## src/rtl/fifo_stream_reader.sv

```systemverilog
// Drains the audio sample FIFO into a valid/ready stream through a 3-entry prefetch
// buffer that hides the FIFO's one-cycle read latency; also counts stream underruns.
module fifo_stream_reader #(
  parameter int DATA_WIDTH = 16,
  parameter int CNT_WIDTH  = 16
) (
  input  logic                  clk,
  input  logic                  rst_a,
  input  logic                  fifo_empty,
  input  logic [DATA_WIDTH-1:0] fifo_data,
  output logic                  fifo_rd_en,
  output logic [DATA_WIDTH-1:0] m_data,
  output logic                  m_valid,
  input  logic                  m_ready,
  input  logic                  flush,
  output logic [1:0]            buf_level,
  output logic                  underrun,
  output logic [CNT_WIDTH-1:0]  underrun_cnt
);

  logic [DATA_WIDTH-1:0] buf_q [3];
  logic [1:0]            head_q, head_d;
  logic [1:0]            tail_q, tail_d;
  logic [1:0]            count_q, count_d;
  logic                  inflight_q, inflight_d;
  logic                  armed_q, armed_d;
  logic [CNT_WIDTH-1:0]  ucnt_q, ucnt_d;
  logic                  pop, arrive, credit;
  logic [2:0]            occupancy;

  function automatic logic [1:0] ptr_inc(input logic [1:0] p);
    return (p == 2'd2) ? 2'd0 : p + 2'd1;
  endfunction

  function automatic logic [CNT_WIDTH-1:0] sat_inc(input logic [CNT_WIDTH-1:0] v);
    return (&v) ? v : v + CNT_WIDTH'(1);
  endfunction

  // Credit counts the word already requested, so the buffer can never overflow.
  assign occupancy  = {1'b0, count_q} + {2'b00, inflight_q};
  assign credit     = (occupancy < 3'd3);
  assign fifo_rd_en = !rst_a && !fifo_empty && !flush && credit;

  assign m_valid      = (count_q != 2'd0);
  assign m_data       = buf_q[head_q];
  assign buf_level    = count_q;
  assign underrun     = armed_q && m_ready && !m_valid;
  assign underrun_cnt = ucnt_q;

  // A flush cycle reports no pop and drops the arriving word.
  assign pop    = m_valid && m_ready && !flush;
  assign arrive = inflight_q && !flush;

  always_comb begin
    head_d     = head_q;
    tail_d     = tail_q;
    count_d    = count_q;
    inflight_d = fifo_rd_en;
    armed_d    = armed_q || pop;
    ucnt_d     = underrun ? sat_inc(ucnt_q) : ucnt_q;
    if (flush) begin
      head_d     = 2'd0;
      tail_d     = 2'd0;
      count_d    = 2'd0;
      inflight_d = 1'b0;
      armed_d    = 1'b0;
    end else begin
      if (arrive) tail_d = ptr_inc(tail_q);
      if (pop)    head_d = ptr_inc(head_q);
      if (arrive && !pop)      count_d = count_q + 2'd1;
      else if (!arrive && pop) count_d = count_q - 2'd1;
    end
  end

  always_ff @(posedge clk or posedge rst_a) begin
    if (rst_a) begin
      head_q     <= 2'd0;
      tail_q     <= 2'd0;
      count_q    <= 2'd0;
      inflight_q <= 1'b0;
      armed_q    <= 1'b0;
      ucnt_q     <= '0;
    end else begin
      head_q     <= head_d;
      tail_q     <= tail_d;
      count_q    <= count_d;
      inflight_q <= inflight_d;
      armed_q    <= armed_d;
      ucnt_q     <= ucnt_d;
    end
  end

  // Storage is cleared on reset so m_data reads zero while rst_a is high.
  always_ff @(posedge clk or posedge rst_a) begin
    if (rst_a) begin
      for (int i = 0; i < 3; i++) buf_q[i] <= '0;
    end else if (arrive) begin
      buf_q[tail_q] <= fifo_data;
    end
  end

endmodule

```

## config.mk

```make
export PLATFORM = asap7
export DESIGN_NAME = fifo_stream_reader
export DESIGN_NICKNAME = d
export VERILOG_FILES = /design/src/rtl/fifo_stream_reader.sv
export SDC_FILE = /design/constraint.sdc
export NUM_CORES = 1
export LEC_CHECK = 0
export ABC_AREA = 1
export BUFFER_PORTS_ARGS = -buffer_cell BUFx2_ASAP7_75t_R
export CAP_MARGIN = 0
export CELL_PAD_IN_SITES_DETAIL_PLACEMENT = 0
export CELL_PAD_IN_SITES_GLOBAL_PLACEMENT = 1
export CORE_MARGIN = 2
export CORE_UTILIZATION = 50
export CORNER = WC
export DETAILED_ROUTE_END_ITERATION = 8
export HOLD_SLACK_MARGIN = 2.0
export PLACE_DENSITY_LB_ADDON = 0.25
export SKIP_LAST_GASP = 1
export SYNTH_ARGS = -nofsm -noshare
export SYNTH_HDL_FRONTEND = slang
export SYNTH_SLANG_ARGS = --single-unit
```

## constraint.sdc

```tcl
# times in ps, capacitances in fF
create_clock -name clk -period 665 [get_ports clk]
set_clock_uncertainty 10 [all_clocks]
set_input_delay 66.5 -clock clk [delete_from_list [all_inputs] [get_ports clk]]
set_output_delay 66.5 -clock clk [all_outputs]
set_load 2 [all_outputs]
```

## asap7_excerpts/config.mk

```make
# From asap7/config.mk (excerpt)
# The design's config.mk overrides what is set with ?=.
export DONT_USE_CELLS          = *x1p*_ASAP7* *xp*_ASAP7*
export DONT_USE_CELLS          += SDF* ICG*
export IO_PLACER_H             ?= M4
export IO_PLACER_V             ?= M5
export MIN_ROUTING_LAYER       ?= M2
export MIN_CLK_ROUTING_LAYER   ?= M4
export MAX_ROUTING_LAYER       ?= M7
```

## asap7_excerpts/tech.lef

```lef
# From asap7/lef/asap7_tech_1x_201209.lef (excerpt)
LAYER M2
  TYPE ROUTING ;
  DIRECTION HORIZONTAL ;
  WIDTH 0.018 ;
  PITCH 0.045 0.036 ;
END M2
LAYER M3
  TYPE ROUTING ;
  DIRECTION VERTICAL ;
  PITCH 0.036 ;
  WIDTH 0.018 ;
END M3
LAYER M4
  TYPE ROUTING ;
  DIRECTION HORIZONTAL ;
  PITCH 0.048 ;
  WIDTH 0.024 ;
END M4
LAYER M5
  TYPE ROUTING ;
  DIRECTION VERTICAL ;
  PITCH 0.048 ;
  WIDTH 0.024 ;
END M5
LAYER M6
  TYPE ROUTING ;
  DIRECTION HORIZONTAL ;
  PITCH 0.064 ;
  WIDTH 0.032 ;
END M6
LAYER M7
  TYPE ROUTING ;
  DIRECTION VERTICAL ;
  PITCH 0.064 ;
  WIDTH 0.032 ;
  TYPE ROUTING ;
  DIRECTION VERTICAL ;
END M7
# From asap7/lef/asap7sc7p5t_28_R_1x_220121a.lef (excerpt)
SITE asap7sc7p5t
  CLASS CORE ;
  SIZE 0.054 BY 0.270 ;
END asap7sc7p5t
```

## asap7_excerpts/setRC.tcl

```tcl
# From asap7/setRC.tcl (excerpt)
# Resistance in kohm and capacitance in fF, per um of wire. Final timing uses extracted values instead.
set_layer_rc -layer M2 -resistance 4.62311E-02 -capacitance 1.84542E-01
set_layer_rc -layer M3 -resistance 3.63251E-02 -capacitance 1.53955E-01
set_layer_rc -layer M4 -resistance 2.03083E-02 -capacitance 1.89434E-01
set_layer_rc -layer M5 -resistance 1.93005E-02 -capacitance 1.71593E-01
set_layer_rc -layer M6 -resistance 1.18619E-02 -capacitance 1.76146E-01
set_layer_rc -layer M7 -resistance 1.25311E-02 -capacitance 1.47030E-01
set_wire_rc -signal -resistance 3.23151E-02 -capacitance 1.73323E-01
set_wire_rc -clock -resistance 5.13971E-02 -capacitance 1.44549E-01
```

## asap7_excerpts/cells.lib

```liberty
/* Parts of the Liberty data used for synthesis and timing (excerpt, values as in the source).
   Cells: for some kinds of gate, the type with the most instances after synthesis of the first run.
   It also covers part of the worst setup path after synthesis of the first run. Delay tables are
   given for some arcs of that path. All files have the units and conditions of the first.
   Everything else is left out. */
/* asap7/lib/NLDM/asap7sc7p5t_AO_RVT_SS_nldm_211120.lib.gz */
library (asap7sc7p5t_AO_RVT_SS_nldm_211120) {
  delay_model : table_lookup;
  capacitive_load_unit (1,ff);
  leakage_power_unit : "1pW";
  time_unit : "1ps";
  voltage_unit : "1V";
  nom_temperature : 100;
  nom_voltage : 0.63;
  operating_conditions (PVT_0P63V_100C) {
    process : 1;
    temperature : 100;
    voltage : 0.63;
  }
  cell (AO21x1_ASAP7_75t_R) {
    area : 0.08748;
    leakage_power () {
      value : 1595.57;
    }
    pin (Y) {
      direction : output;
      function : "(A1 * A2) + (B)";
      max_capacitance : 46.08;
    }
    pin (A1) {
      direction : input;
      capacitance : 0.514506;
    }
    pin (A2) {
      direction : input;
      capacitance : 0.528252;
    }
    pin (B) {
      direction : input;
      capacitance : 0.529141;
    }
  }
}
/* asap7/lib/NLDM/asap7sc7p5t_INVBUF_RVT_SS_nldm_220122.lib.gz */
library (asap7sc7p5t_INVBUF_RVT_SS_nldm_211120) {
  cell (INVx1_ASAP7_75t_R) {
    area : 0.04374;
    leakage_power () {
      value : 707.158;
    }
    pin (Y) {
      direction : output;
      function : "!A";
      max_capacitance : 46.08;
    }
    pin (A) {
      direction : input;
      capacitance : 0.578766;
    }
  }
}
/* asap7/lib/NLDM/asap7sc7p5t_SEQ_RVT_SS_nldm_220123.lib */
library (asap7sc7p5t_SEQ_RVT_SS_nldm_220123) {
  lu_table_template (delay_template_7x7) {
    variable_1 : input_net_transition;
    variable_2 : total_output_net_capacitance;
  }
  cell (DFFASRHQNx1_ASAP7_75t_R) {
    area : 0.37908;
    leakage_power () {
      value : 4004.39;
    }
    pin (QN) {
      direction : output;
      function : "IQN";
      max_capacitance : 46.08;
      timing () {
        related_pin : "CLK";
        timing_sense : non_unate;
        timing_type : rising_edge;
        cell_rise (delay_template_7x7) {
          index_1 ("5, 10, 20, 40, 80, 160, 320");
          index_2 ("0.72, 1.44, 2.88, 5.76, 11.52, 23.04, 46.08");
          values ( \
            "75.4111, 83.5419, 97.0244, 119.339, 158.132, 232.379, 380.235", \
            "77.2531, 85.3986, 98.8772, 121.191, 159.987, 234.236, 382.081", \
            "80.9714, 89.1247, 102.605, 124.919, 163.711, 237.961, 385.814", \
            "87.9139, 96.0466, 109.524, 131.846, 170.7, 245.036, 392.446", \
            "98.813, 106.946, 120.426, 142.748, 181.592, 255.913, 403.476", \
            "114.235, 122.371, 135.837, 158.144, 196.988, 271.286, 418.959", \
            "135.732, 143.872, 157.338, 179.663, 218.5, 292.651, 440.443" \
          );
        }
      }
    }
    pin (CLK) {
      direction : input;
      capacitance : 0.433982;
    }
    pin (D) {
      direction : input;
      capacitance : 0.527811;
    }
    pin (RESETN) {
      direction : input;
      capacitance : 0.704025;
    }
    pin (SETN) {
      direction : input;
      capacitance : 1.02641;
    }
    ff (IQN,IQNN) {
      clear : "!SETN";
      clocked_on : "CLK";
      next_state : "!D";
      preset : "!RESETN";
    }
  }
}
/* asap7/lib/NLDM/asap7sc7p5t_SIMPLE_RVT_SS_nldm_211120.lib.gz */
library (asap7sc7p5t_SIMPLE_RVT_SS_nldm_211120) {
  lu_table_template (delay_template_7x7_x1) {
    variable_1 : input_net_transition;
    variable_2 : total_output_net_capacitance;
  }
  cell (NAND2x1_ASAP7_75t_R) {
    area : 0.08748;
    pin (Y) {
      direction : output;
      function : "(!A) + (!B)";
      max_capacitance : 46.08;
      timing () {
        related_pin : "A";
        timing_sense : negative_unate;
        timing_type : combinational;
        cell_rise (delay_template_7x7_x1) {
          index_1 ("5, 10, 20, 40, 80, 160, 320");
          index_2 ("0.72, 1.44, 2.88, 5.76, 11.52, 23.04, 46.08");
          values ( \
            "15.0962, 19.883, 29.2549, 47.7918, 84.6969, 158.391, 305.688", \
            "16.7544, 21.5823, 30.9931, 49.4975, 86.3887, 160.096, 307.408", \
            "20.3222, 25.1208, 34.5319, 53.1347, 90.0094, 163.691, 310.89", \
            "27.0473, 32.5429, 42.1174, 60.3528, 97.3364, 171.251, 318.23", \
            "36.5192, 44.0199, 56.3233, 75.6876, 112.783, 186.234, 333.076", \
            "49.6106, 59.9014, 76.6312, 102.907, 143.096, 216.843, 363.528", \
            "67.8863, 81.7722, 104.887, 140.586, 195.538, 278.349, 425.004" \
          );
        }
      }
    }
    pin (A) {
      direction : input;
      capacitance : 0.924899;
    }
    pin (B) {
      direction : input;
      capacitance : 0.924444;
    }
  }
  cell (NOR2x1_ASAP7_75t_R) {
    area : 0.08748;
    leakage_power () {
      value : 1352.53;
    }
    pin (Y) {
      direction : output;
      function : "(!A * !B)";
      max_capacitance : 46.08;
    }
    pin (A) {
      direction : input;
      capacitance : 0.940205;
    }
    pin (B) {
      direction : input;
      capacitance : 0.955654;
    }
  }
  cell (NOR2x2_ASAP7_75t_R) {
    area : 0.1458;
    pin (Y) {
      direction : output;
      function : "(!A * !B)";
      max_capacitance : 92.16;
      timing () {
        related_pin : "A";
        timing_sense : negative_unate;
        timing_type : combinational;
        cell_fall (delay_template_7x7_x1) {
          index_1 ("5, 10, 20, 40, 80, 160, 320");
          index_2 ("1.44, 2.88, 5.76, 11.52, 23.04, 46.08, 92.16");
          values ( \
            "11.87, 15.5269, 22.6704, 36.7496, 64.7385, 120.591, 232.216", \
            "13.6307, 17.3218, 24.4752, 38.583, 66.4719, 122.514, 233.964", \
            "17.3394, 21.0261, 28.1682, 42.2903, 70.3239, 126.044, 237.526", \
            "23.4837, 28.217, 35.8655, 49.7861, 77.8658, 133.561, 245", \
            "32.3433, 38.6908, 49.063, 65.4783, 93.3332, 148.762, 260.024", \
            "44.9581, 53.5705, 68.2918, 90.2638, 124.331, 180.395, 291.219", \
            "63.4885, 75.2719, 95.1089, 125.308, 172.747, 242.665, 354.188" \
          );
        }
      }
    }
    pin (A) {
      direction : input;
      capacitance : 1.81013;
    }
    pin (B) {
      direction : input;
      capacitance : 1.92722;
    }
  }
}
```

Cells and area after synthesis of the first run, for the excerpt's cell types
{"cell_type": "INVx1", "count": 75, "total_area_um2": 3.280}
{"cell_type": "NOR2x1", "count": 73, "total_area_um2": 6.386}
{"cell_type": "DFFASRHQNx1", "count": 72, "total_area_um2": 27.294}
{"cell_type": "AO21x1", "count": 51, "total_area_um2": 4.461}
{"cell_type": "NAND2x1", "count": 30, "total_area_um2": 2.624}
{"cell_type": "NOR2x2", "count": 2, "total_area_um2": 0.292}
{"cell_type": "types not in the excerpt (22)", "count": 125, "total_area_um2": 13.880}
{"cell_type": "all cells", "count": 428, "total_area_um2": 58.218}

Cell delays on the worst setup path before layout of the first run
OpenSTA, ideal clock, no wires.
{"block": "synth_launch", "path_kind": "register to register", "launch_clk_at_ps": 0.0}
{"cell_type": "DFFASRHQNx1", "pins": "CLK -> QN", "edge_in_out": "rise -> rise", "in_slew_ps": 0.0, "fanout": 4, "load_fF": 4.53, "cell_delay_ps": 107.9, "out_arrival_ps": 107.9}
{"cell_type": "NOR2x2", "pins": "A -> Y", "edge_in_out": "rise -> fall", "in_slew_ps": 84.3, "fanout": 3, "load_fF": 2.68, "cell_delay_ps": 38.6, "out_arrival_ps": 146.5}
{"cell_type": "NAND2x1", "pins": "A -> Y", "edge_in_out": "fall -> rise", "in_slew_ps": 38.1, "fanout": 2, "load_fF": 1.83, "cell_delay_ps": 34.4, "out_arrival_ps": 180.9}
{"cell_type": "NOR2x1", "pins": "A -> Y", "edge_in_out": "rise -> fall", "in_slew_ps": 41.0, "fanout": 3, "load_fF": 2.46, "cell_delay_ps": 34.1, "out_arrival_ps": 215.0}
{"cell_type": "AOI21x1", "pins": "A1 -> Y", "edge_in_out": "fall -> rise", "in_slew_ps": 37.1, "fanout": 6, "load_fF": 4.98, "cell_delay_ps": 49.9, "out_arrival_ps": 264.9}
{"cell_type": "BUFx3", "pins": "A -> Y", "edge_in_out": "rise -> rise", "in_slew_ps": 80.5, "fanout": 10, "load_fF": 9.04, "cell_delay_ps": 61.6, "out_arrival_ps": 326.5}
{"cell_type": "NAND2x1", "pins": "B -> Y", "edge_in_out": "rise -> fall", "in_slew_ps": 49.9, "fanout": 1, "load_fF": 1.17, "cell_delay_ps": 22.3, "out_arrival_ps": 348.8}
{"cell_type": "OAI21x1", "pins": "B -> Y", "edge_in_out": "fall -> rise", "in_slew_ps": 24.9, "fanout": 1, "load_fF": 0.53, "cell_delay_ps": 13.3, "out_arrival_ps": 362.0}
{"block": "synth_capture", "arrival_ps": 362.0, "required_time_ps": 614.8, "slack_ps": 252.7}

==> metrics.md, run 1 <==
| Metric | Value |
|---|---|
| LEAKAGE | 649.2 nW |
| Synth top area share | a little under half |
| Max Freq | roughly 2000 MHz |
| Die Ht | roughly 15 um |
| CTS tree | built |
| Total GRT Usage | ~6.4% |
| Crit path DAT | around 430 ps |
| CTS buffer count | 9 |
| Clock transition at the registers of the reported paths | between 30 and 40 ps |
| Max Slew Vio Count | 0 |
| Synth top area cells | DFFASRHQNx1 47%, NOR2x1 11%, AO21x1 7.7%, INVx1 5.6%, NAND2x1 4.5% |
| Final nets | 590 |
| Via count | between 3000 and 4000 |
| Std-Cell Rows | 39 |
| Via density | 6.101 |
| M3 WL | 542 um |
| M4 WL post-DR | 107 um |
| Grt ovf | 0 |
| Async SR Flop Fraction | 100.0% |
| Core area | roughly 110 sq um |
| Register area | about 27 sq um |
| Util after Layout | 62.15% |
| Setup TNS | 0 ps |
| Worst-Skew Late Latency | ~90 ps |
| Register area share after synthesis | 46.88% |
| Data required, critical path | slightly below 600 ps |
| # Max-Cap Violations | 0 |
| CP Capture Type | primary output |
| Power Density | between 5000 and 6000 nW/um^2 |
| Max VDD drop | ~2.4 mV |
| Worst path top cell family by delay | flip-flops |
| DRT antenna net count | 0 |
| #FFs+latches synth | 72 |
| Fill cells | 626 |
| Antenna Cells | 0 |
| Layout area overhead | 20.19% |
| Top Ports | 58 |
| Die width | 14.79 um |
| Clock root buffer | BUFx4 |
| Placer's final routability congestion estimate | 0.5336 |
| Initial DRC count | 74 |
| HP Class | input pin to flip-flop |
| Post-CTS Setup Inserts | 0 |
| Post-route DRC | 0 |
| Most frequent cell after synthesis | INVx1 |
| Wire per inst | roughly 1.7 um |
| Max-slew headroom | 32.76% |
| Max FO, Critical Path | 17 |
| # resized after CTS | 0 |
| Syn. warnings | 1 |
| Period minus WS final | approximately 510 ps |
| Hold-fix buffers at CTS | 18 |
| Max clock buf depth | 2 |
| Port bufs | 57 |
| CP max stage delay | 108 ps |
| Share of layout cells above drive strength 1 | between 20 and 25% |
| Status | finished, final reports clean |
| First drt pass iteration count | 3 |
| CP Cell Sequence | INVx1 -> NOR2x1 -> AO221x1 -> BUFx2 |
| Full die area | between 200 and 250 sq um |
| Footprint of the multi-input gates | 25.46 sq um |
| Setup CP Type | flip-flop to primary output |
| Initial Util | between 50% and 60% |
| Global-route wire length before repair | between 1500 and 2000 um |
| Distinct cells, synth | 28 |
| H-tree depth | 3 |
| Avg Synthesized Cell Area | approximately 0.14 sq um |
| Detail Placement HPWL | between 700 and 800 um |
| Largest net degree at the start of global routing | between 40 and 50 |
| Slowest CP cell | DFFASRHQNx1 |
| M2 Wirelength | ~430 um |
| Number of global-route vias before repair | 3761 |
| Worst Path Buf+Inv | 2 |
| Routed wire length | approximately 1100 um |
| Worst slew pin tran | ~220 ps |
| RSZ-0062 raised after global routing | false |
| Synth cell count leaders | 75 x INVx1, 73 x NOR2x1, 72 x DFFASRHQNx1 |
| # clock sinks | 72 |
| Largest area contributor in the netlist | DFFASRHQNx1 |
| Post-route clock period utilization | ~77% |
| Startpoint types | flip-flop |
| Setup-failing EPs final | 0 |
| Post-Syn Instances | ~430 |
| Most used DFF post-synth | DFFASRHQNx1 |
| Final hold vios | 0 |
| Synth Cell Area | ~58 sq um |
[worst paths after layout]
check                                      from         endpoint  slack [ps]  depth (start not counted)
worst min-delay path                      flush     buf_level[0]          18                          3
worst min register to register  underrun_cnt[3]  underrun_cnt[3]          88                          1
worst max-delay path                  head_q[1]       m_data[10]         154                          4
worst max register to register  underrun_cnt[5]  underrun_cnt[6]         161                          7
min in group asynchronous                 rst_a     buf_level[0]          19                          2
max in group asynchronous                 rst_a        tail_q[1]         461                          3
[cell type report]
type | instances | share of cell area [%]
clock buffers | 16 | 3.146
inverters | 78 | 4.980
multi-input cells | 254 | 36.38
flip-flops and latches | 72 | 39.01
well taps | 78 | 3.251
tie cells | 72 | 4.501
repair buffers | 82 | 8.731
[metrics by stage]
stage / power (mW) / setup WS, ps / std cells / instance area [sq um] / hold WS (ps)
after floorplan: 0.2520 / 252.7 / 499 / 61.32 / 67.09
after global placement: 0.2858 / 171.4 / 618 / 66.46 / 88.35
after detailed placement: 0.2877 / 163.8 / 618 / 66.46 / 89.52
after CTS: 0.3702 / 150.5 / 652 / 69.97 / 14.90
after global routing: 0.3820 / 126.9 / 652 / 69.97 / 13.22
final: 0.3664 / 154.0 / 652 / 69.97 / 17.91
[logic make-up after synthesis]
family / after synthesis / share of synthesized area (%)
xor+xnor: 10 / 2.755
flops: 72 / 46.88
other cells: 1 / 0.07513
simple gates: 150 / 23.62
compound gates: 94 / 17.36
buf+inv: 101 / 9.316
[power breakdown]
| group | leakage, nW | internal, mW | total, mW | switching (mW) |
|---|---|---|---|---|
| Combinational | 428 | 0.0730 | 0.145 | 0.0716 |
| Clock | 39.8 | 0.0485 | 0.0816 | 0.0331 |
| Sequential | 181 | 0.116 | 0.140 | 0.0232 |
[metal layers]
layer,track usage [%],up-vias,share of wire [%]
M1,-,1559,-
M2,14.54,2161,38
M3,12.55,216,49
M4,2.266,42,9.6
M5,1.945,0,3.5
M6,0,0,0
M7,0,-,0
[placed cells by master, fill, tap and decap left out, drive strengths merged, types with 14 or more instances in the layout]
cell type / count
DFFASRHQN: 72
INV: 78
NOR2: 75
BUF: 98
AO21: 51
NAND2: 32
OAI21: 14
TIEHI: 72
AND3: 25
AO221: 16
[sequential cells by signal, summed over array words and instances, names as in the netlist]
signal        cells
underrun_cnt     16
tail_q            2
inflight_q        1
buf_q            48
buf_level         2
armed_q           1
head_q            2
[worst min-delay path, cell delays in order]
cell,delay [ps]
BUFx2,32
OR3x1,32
OAI21x1,12
No activity file was read; power rests on OpenSTA's default activity.
==> inputs of run 2 (changes only) <==
- CORE_UTILIZATION: 50 -> 47
- clock period: 665 -> 490 ps (I/O delays scaled with it)
==> run 2 against run 1 <==
  * Register-to-register slack worse by 110 ps
  * Global-route usage fell by 0.29 points
  * Critical path depth unchanged
  * Setup slack worse by 130 ps
  * Via count rose by 2.8%
  * Utilization is 1.8 points lower
  * Cell count grew 4.6%
  * Combinational power increased by 41%
  * Sequential power is 34% higher
  * Die area grew 4.6%
  * Clock power rose by 25%
  * Total power up 35%
==> metrics.md, run 2 (synthesis gave the netlist of run 1 again) <==
| Metric | Value |
|---|---|
| Largest register FFs | 48 (unchanged) |
| Top Ports | 58 (unchanged) |
| Most frequent cells in the layout | 102 x BUFx2, 73 x INVx1, 72 x DFFASRHQNx1, 72 x TIEHIx1, 71 x NOR2x1 |
| Initial Util | 48.70% (-3.0 points) |
| Setup TNS | 0 ps (unchanged) |
| Via density | 5.994 (-1.8%) |
| Register name with the most flops | buf_q |
| Port bufs | 57 (unchanged) |
| # Max-Cap Violations | 0 (unchanged) |
| Routed wire length | 1164 um (+4.4%) |
| Grt ovf | 0 (unchanged) |
| Period minus WS final | 465.5 ps |
| Share of layout cells above drive strength 1 | 26.58% (+4.1 points) |
| Initial DRC count | 96 (+30%) |
| Util after Layout | 60.33% (-1.8 points) |
| Core area | 119.6 sq um (+6.2%) |
| HP Class | input pin to flip-flop |
| Die Ht | 15.13 um (+2.3%) |
| Wire per inst | 1.707 um (-0.20%) |
| DRT antenna net count | 0 (unchanged) |
| CTS tree | built |
| Crit path DAT | 407 ps (-28 ps) |
| Total GRT Usage | 6.109% (-0.29 points) |
| Layout area overhead | 23.89% |
| Area after DPL | 66.82 sq um (+0.55%) |
| Setup CP Type | flip-flop to primary output |
| Max Slew Vio Count | 0 (unchanged) |
| Die width | 15.13 um (+2.3%) |
| WHS | 20.57 ps (+2.660 ps) |
| Antenna Cells | 0 (unchanged) |
| Setup-failing EPs final | 0 (unchanged) |
| Data required, critical path | 431 ps (-158 ps) |
| Max-slew headroom | 32.18% (-0.58 points) |
| Placed cell count | 623 (+0.81%) |
| Std-Cell Rows | 40 (+2.6%) |
| Post-route clock period utilization | around 95% |
| First drt pass iteration count | 4 (+1) |
| Placer's final routability congestion estimate | 0.5440 (+1.9%) |
| Number of global-route vias before repair | 3819 (+1.5%) |
| Final nets | 618 (+4.7%) |
| Pre-CTS setup slack | 59.53 ps (-104.3 ps) |
| Global-route wire length before repair | 1839 um (+0.22%) |
| Finished Layout Cells | 682 (+4.6%) |
| H-tree depth | 3 (unchanged) |
| Final instance area | 72.13 sq um (+3.1%) |
| Final hold vios | 0 (unchanged) |
| RSZ-0062 raised after global routing | false |
| Reg-to-reg setup timing slack | 54 ps (-107 ps) |
| Status | finished, final reports clean |
| CP Capture Type | primary output |
| Max FO, Critical Path | 15 (-2) |
| LEAKAGE | 684.3 nW (+5.4%) |
| Worst slew pin tran | 217.0 ps (+1.859 ps) |
| Clock root buffer | BUFx4 |
| Max clock buf depth | 2 (unchanged) |
| Startpoint types | flip-flop |
| Detail Placement HPWL | 793.6 um (+0.80%) |
| Full die area | 228.9 sq um (+4.6%) |
| Total chip power | 0.4955 mW (+35%) |
| Max VDD drop | 3.981 mV (+63%) |
| CTS buffer count | 9 (unchanged) |
| Worst-Skew Late Latency | 91 ps (about the same) |
| Clock transition at the registers of the reported paths | 35 ps (+2 ps) |
| # clock sinks | 72 (unchanged) |
| Commonest non-fill, non-tap cell in the layout | BUFx2 |
| Post-route DRC | 0 (unchanged) |
| Power Density | 6870 nW/um^2 (+31%) |
| Max Freq | between 2000 and 2500 MHz |
| Final setup margin | 24.50 ps (-129.5 ps) |
| Via count | 4088 (+2.8%) |
| Largest net degree at the start of global routing | 46 (unchanged) |
## run 2: power by group
part | internal [mW] | switching, mW | total [mW]
registers | 0.158 | 0.0302 | 0.188
clock network | 0.0533 | 0.0486 | 0.102
logic | 0.104 | 0.101 | 0.205
total | 0.315 | 0.180 | 0.496
## run 2: per-layer routing
layer / up-vias / track usage (%) / wire (um)
M2: 2254 / 13.33 / 439
M7: - / 0 / 0
M1: 1616 / - / -
M6: 0 / 0 / 0
M3: 177 / 12.18 / 589
M5: 0 / 2.141 / 40
M4: 41 / 2.180 / 94
## run 2: timing repair
item,in CTS,in global routing
hold buffers,25,14
endpoints found under the setup margin,16,16
endpoints found under the hold margin,67,34
setup buffers,0,3
gates cloned,0,1
pin swaps,0,1
gates resized for setup,2,3
## run 2: worst max-delay path: stages, from the launching register on
cell and delay (ps):
DFFASRHQNx1 127, BUFx3 66, AND3x1 34, AO221x1 49, BUFx2 37
## run 2: worst paths after layout
check | from | endpoint | cells after the start
max reg2reg | underrun_cnt[6] | underrun_cnt[12] | 8
max | head_q[1] | m_data[14] | 4
min in group asynchronous | rst_a | inflight_q | 3
max in group asynchronous | rst_a | head_q[0] | 4
min reg2reg | underrun_cnt[3] | underrun_cnt[3] | 1
min | flush | buf_level[0] | 4
## run 2: layout make-up
type                            count  area, sq um
Clock inverter                      3       0.2333
Fill cell                         682        47.43
Tie cell                           72        3.149
Sequential cell                    72        27.29
Tap cell                           80        2.333
Multi-Input combinational cell    255        25.72
Inverter                           78        3.499
Clock buffer                       13        1.706
Timing Repair Buffer              109        8.194
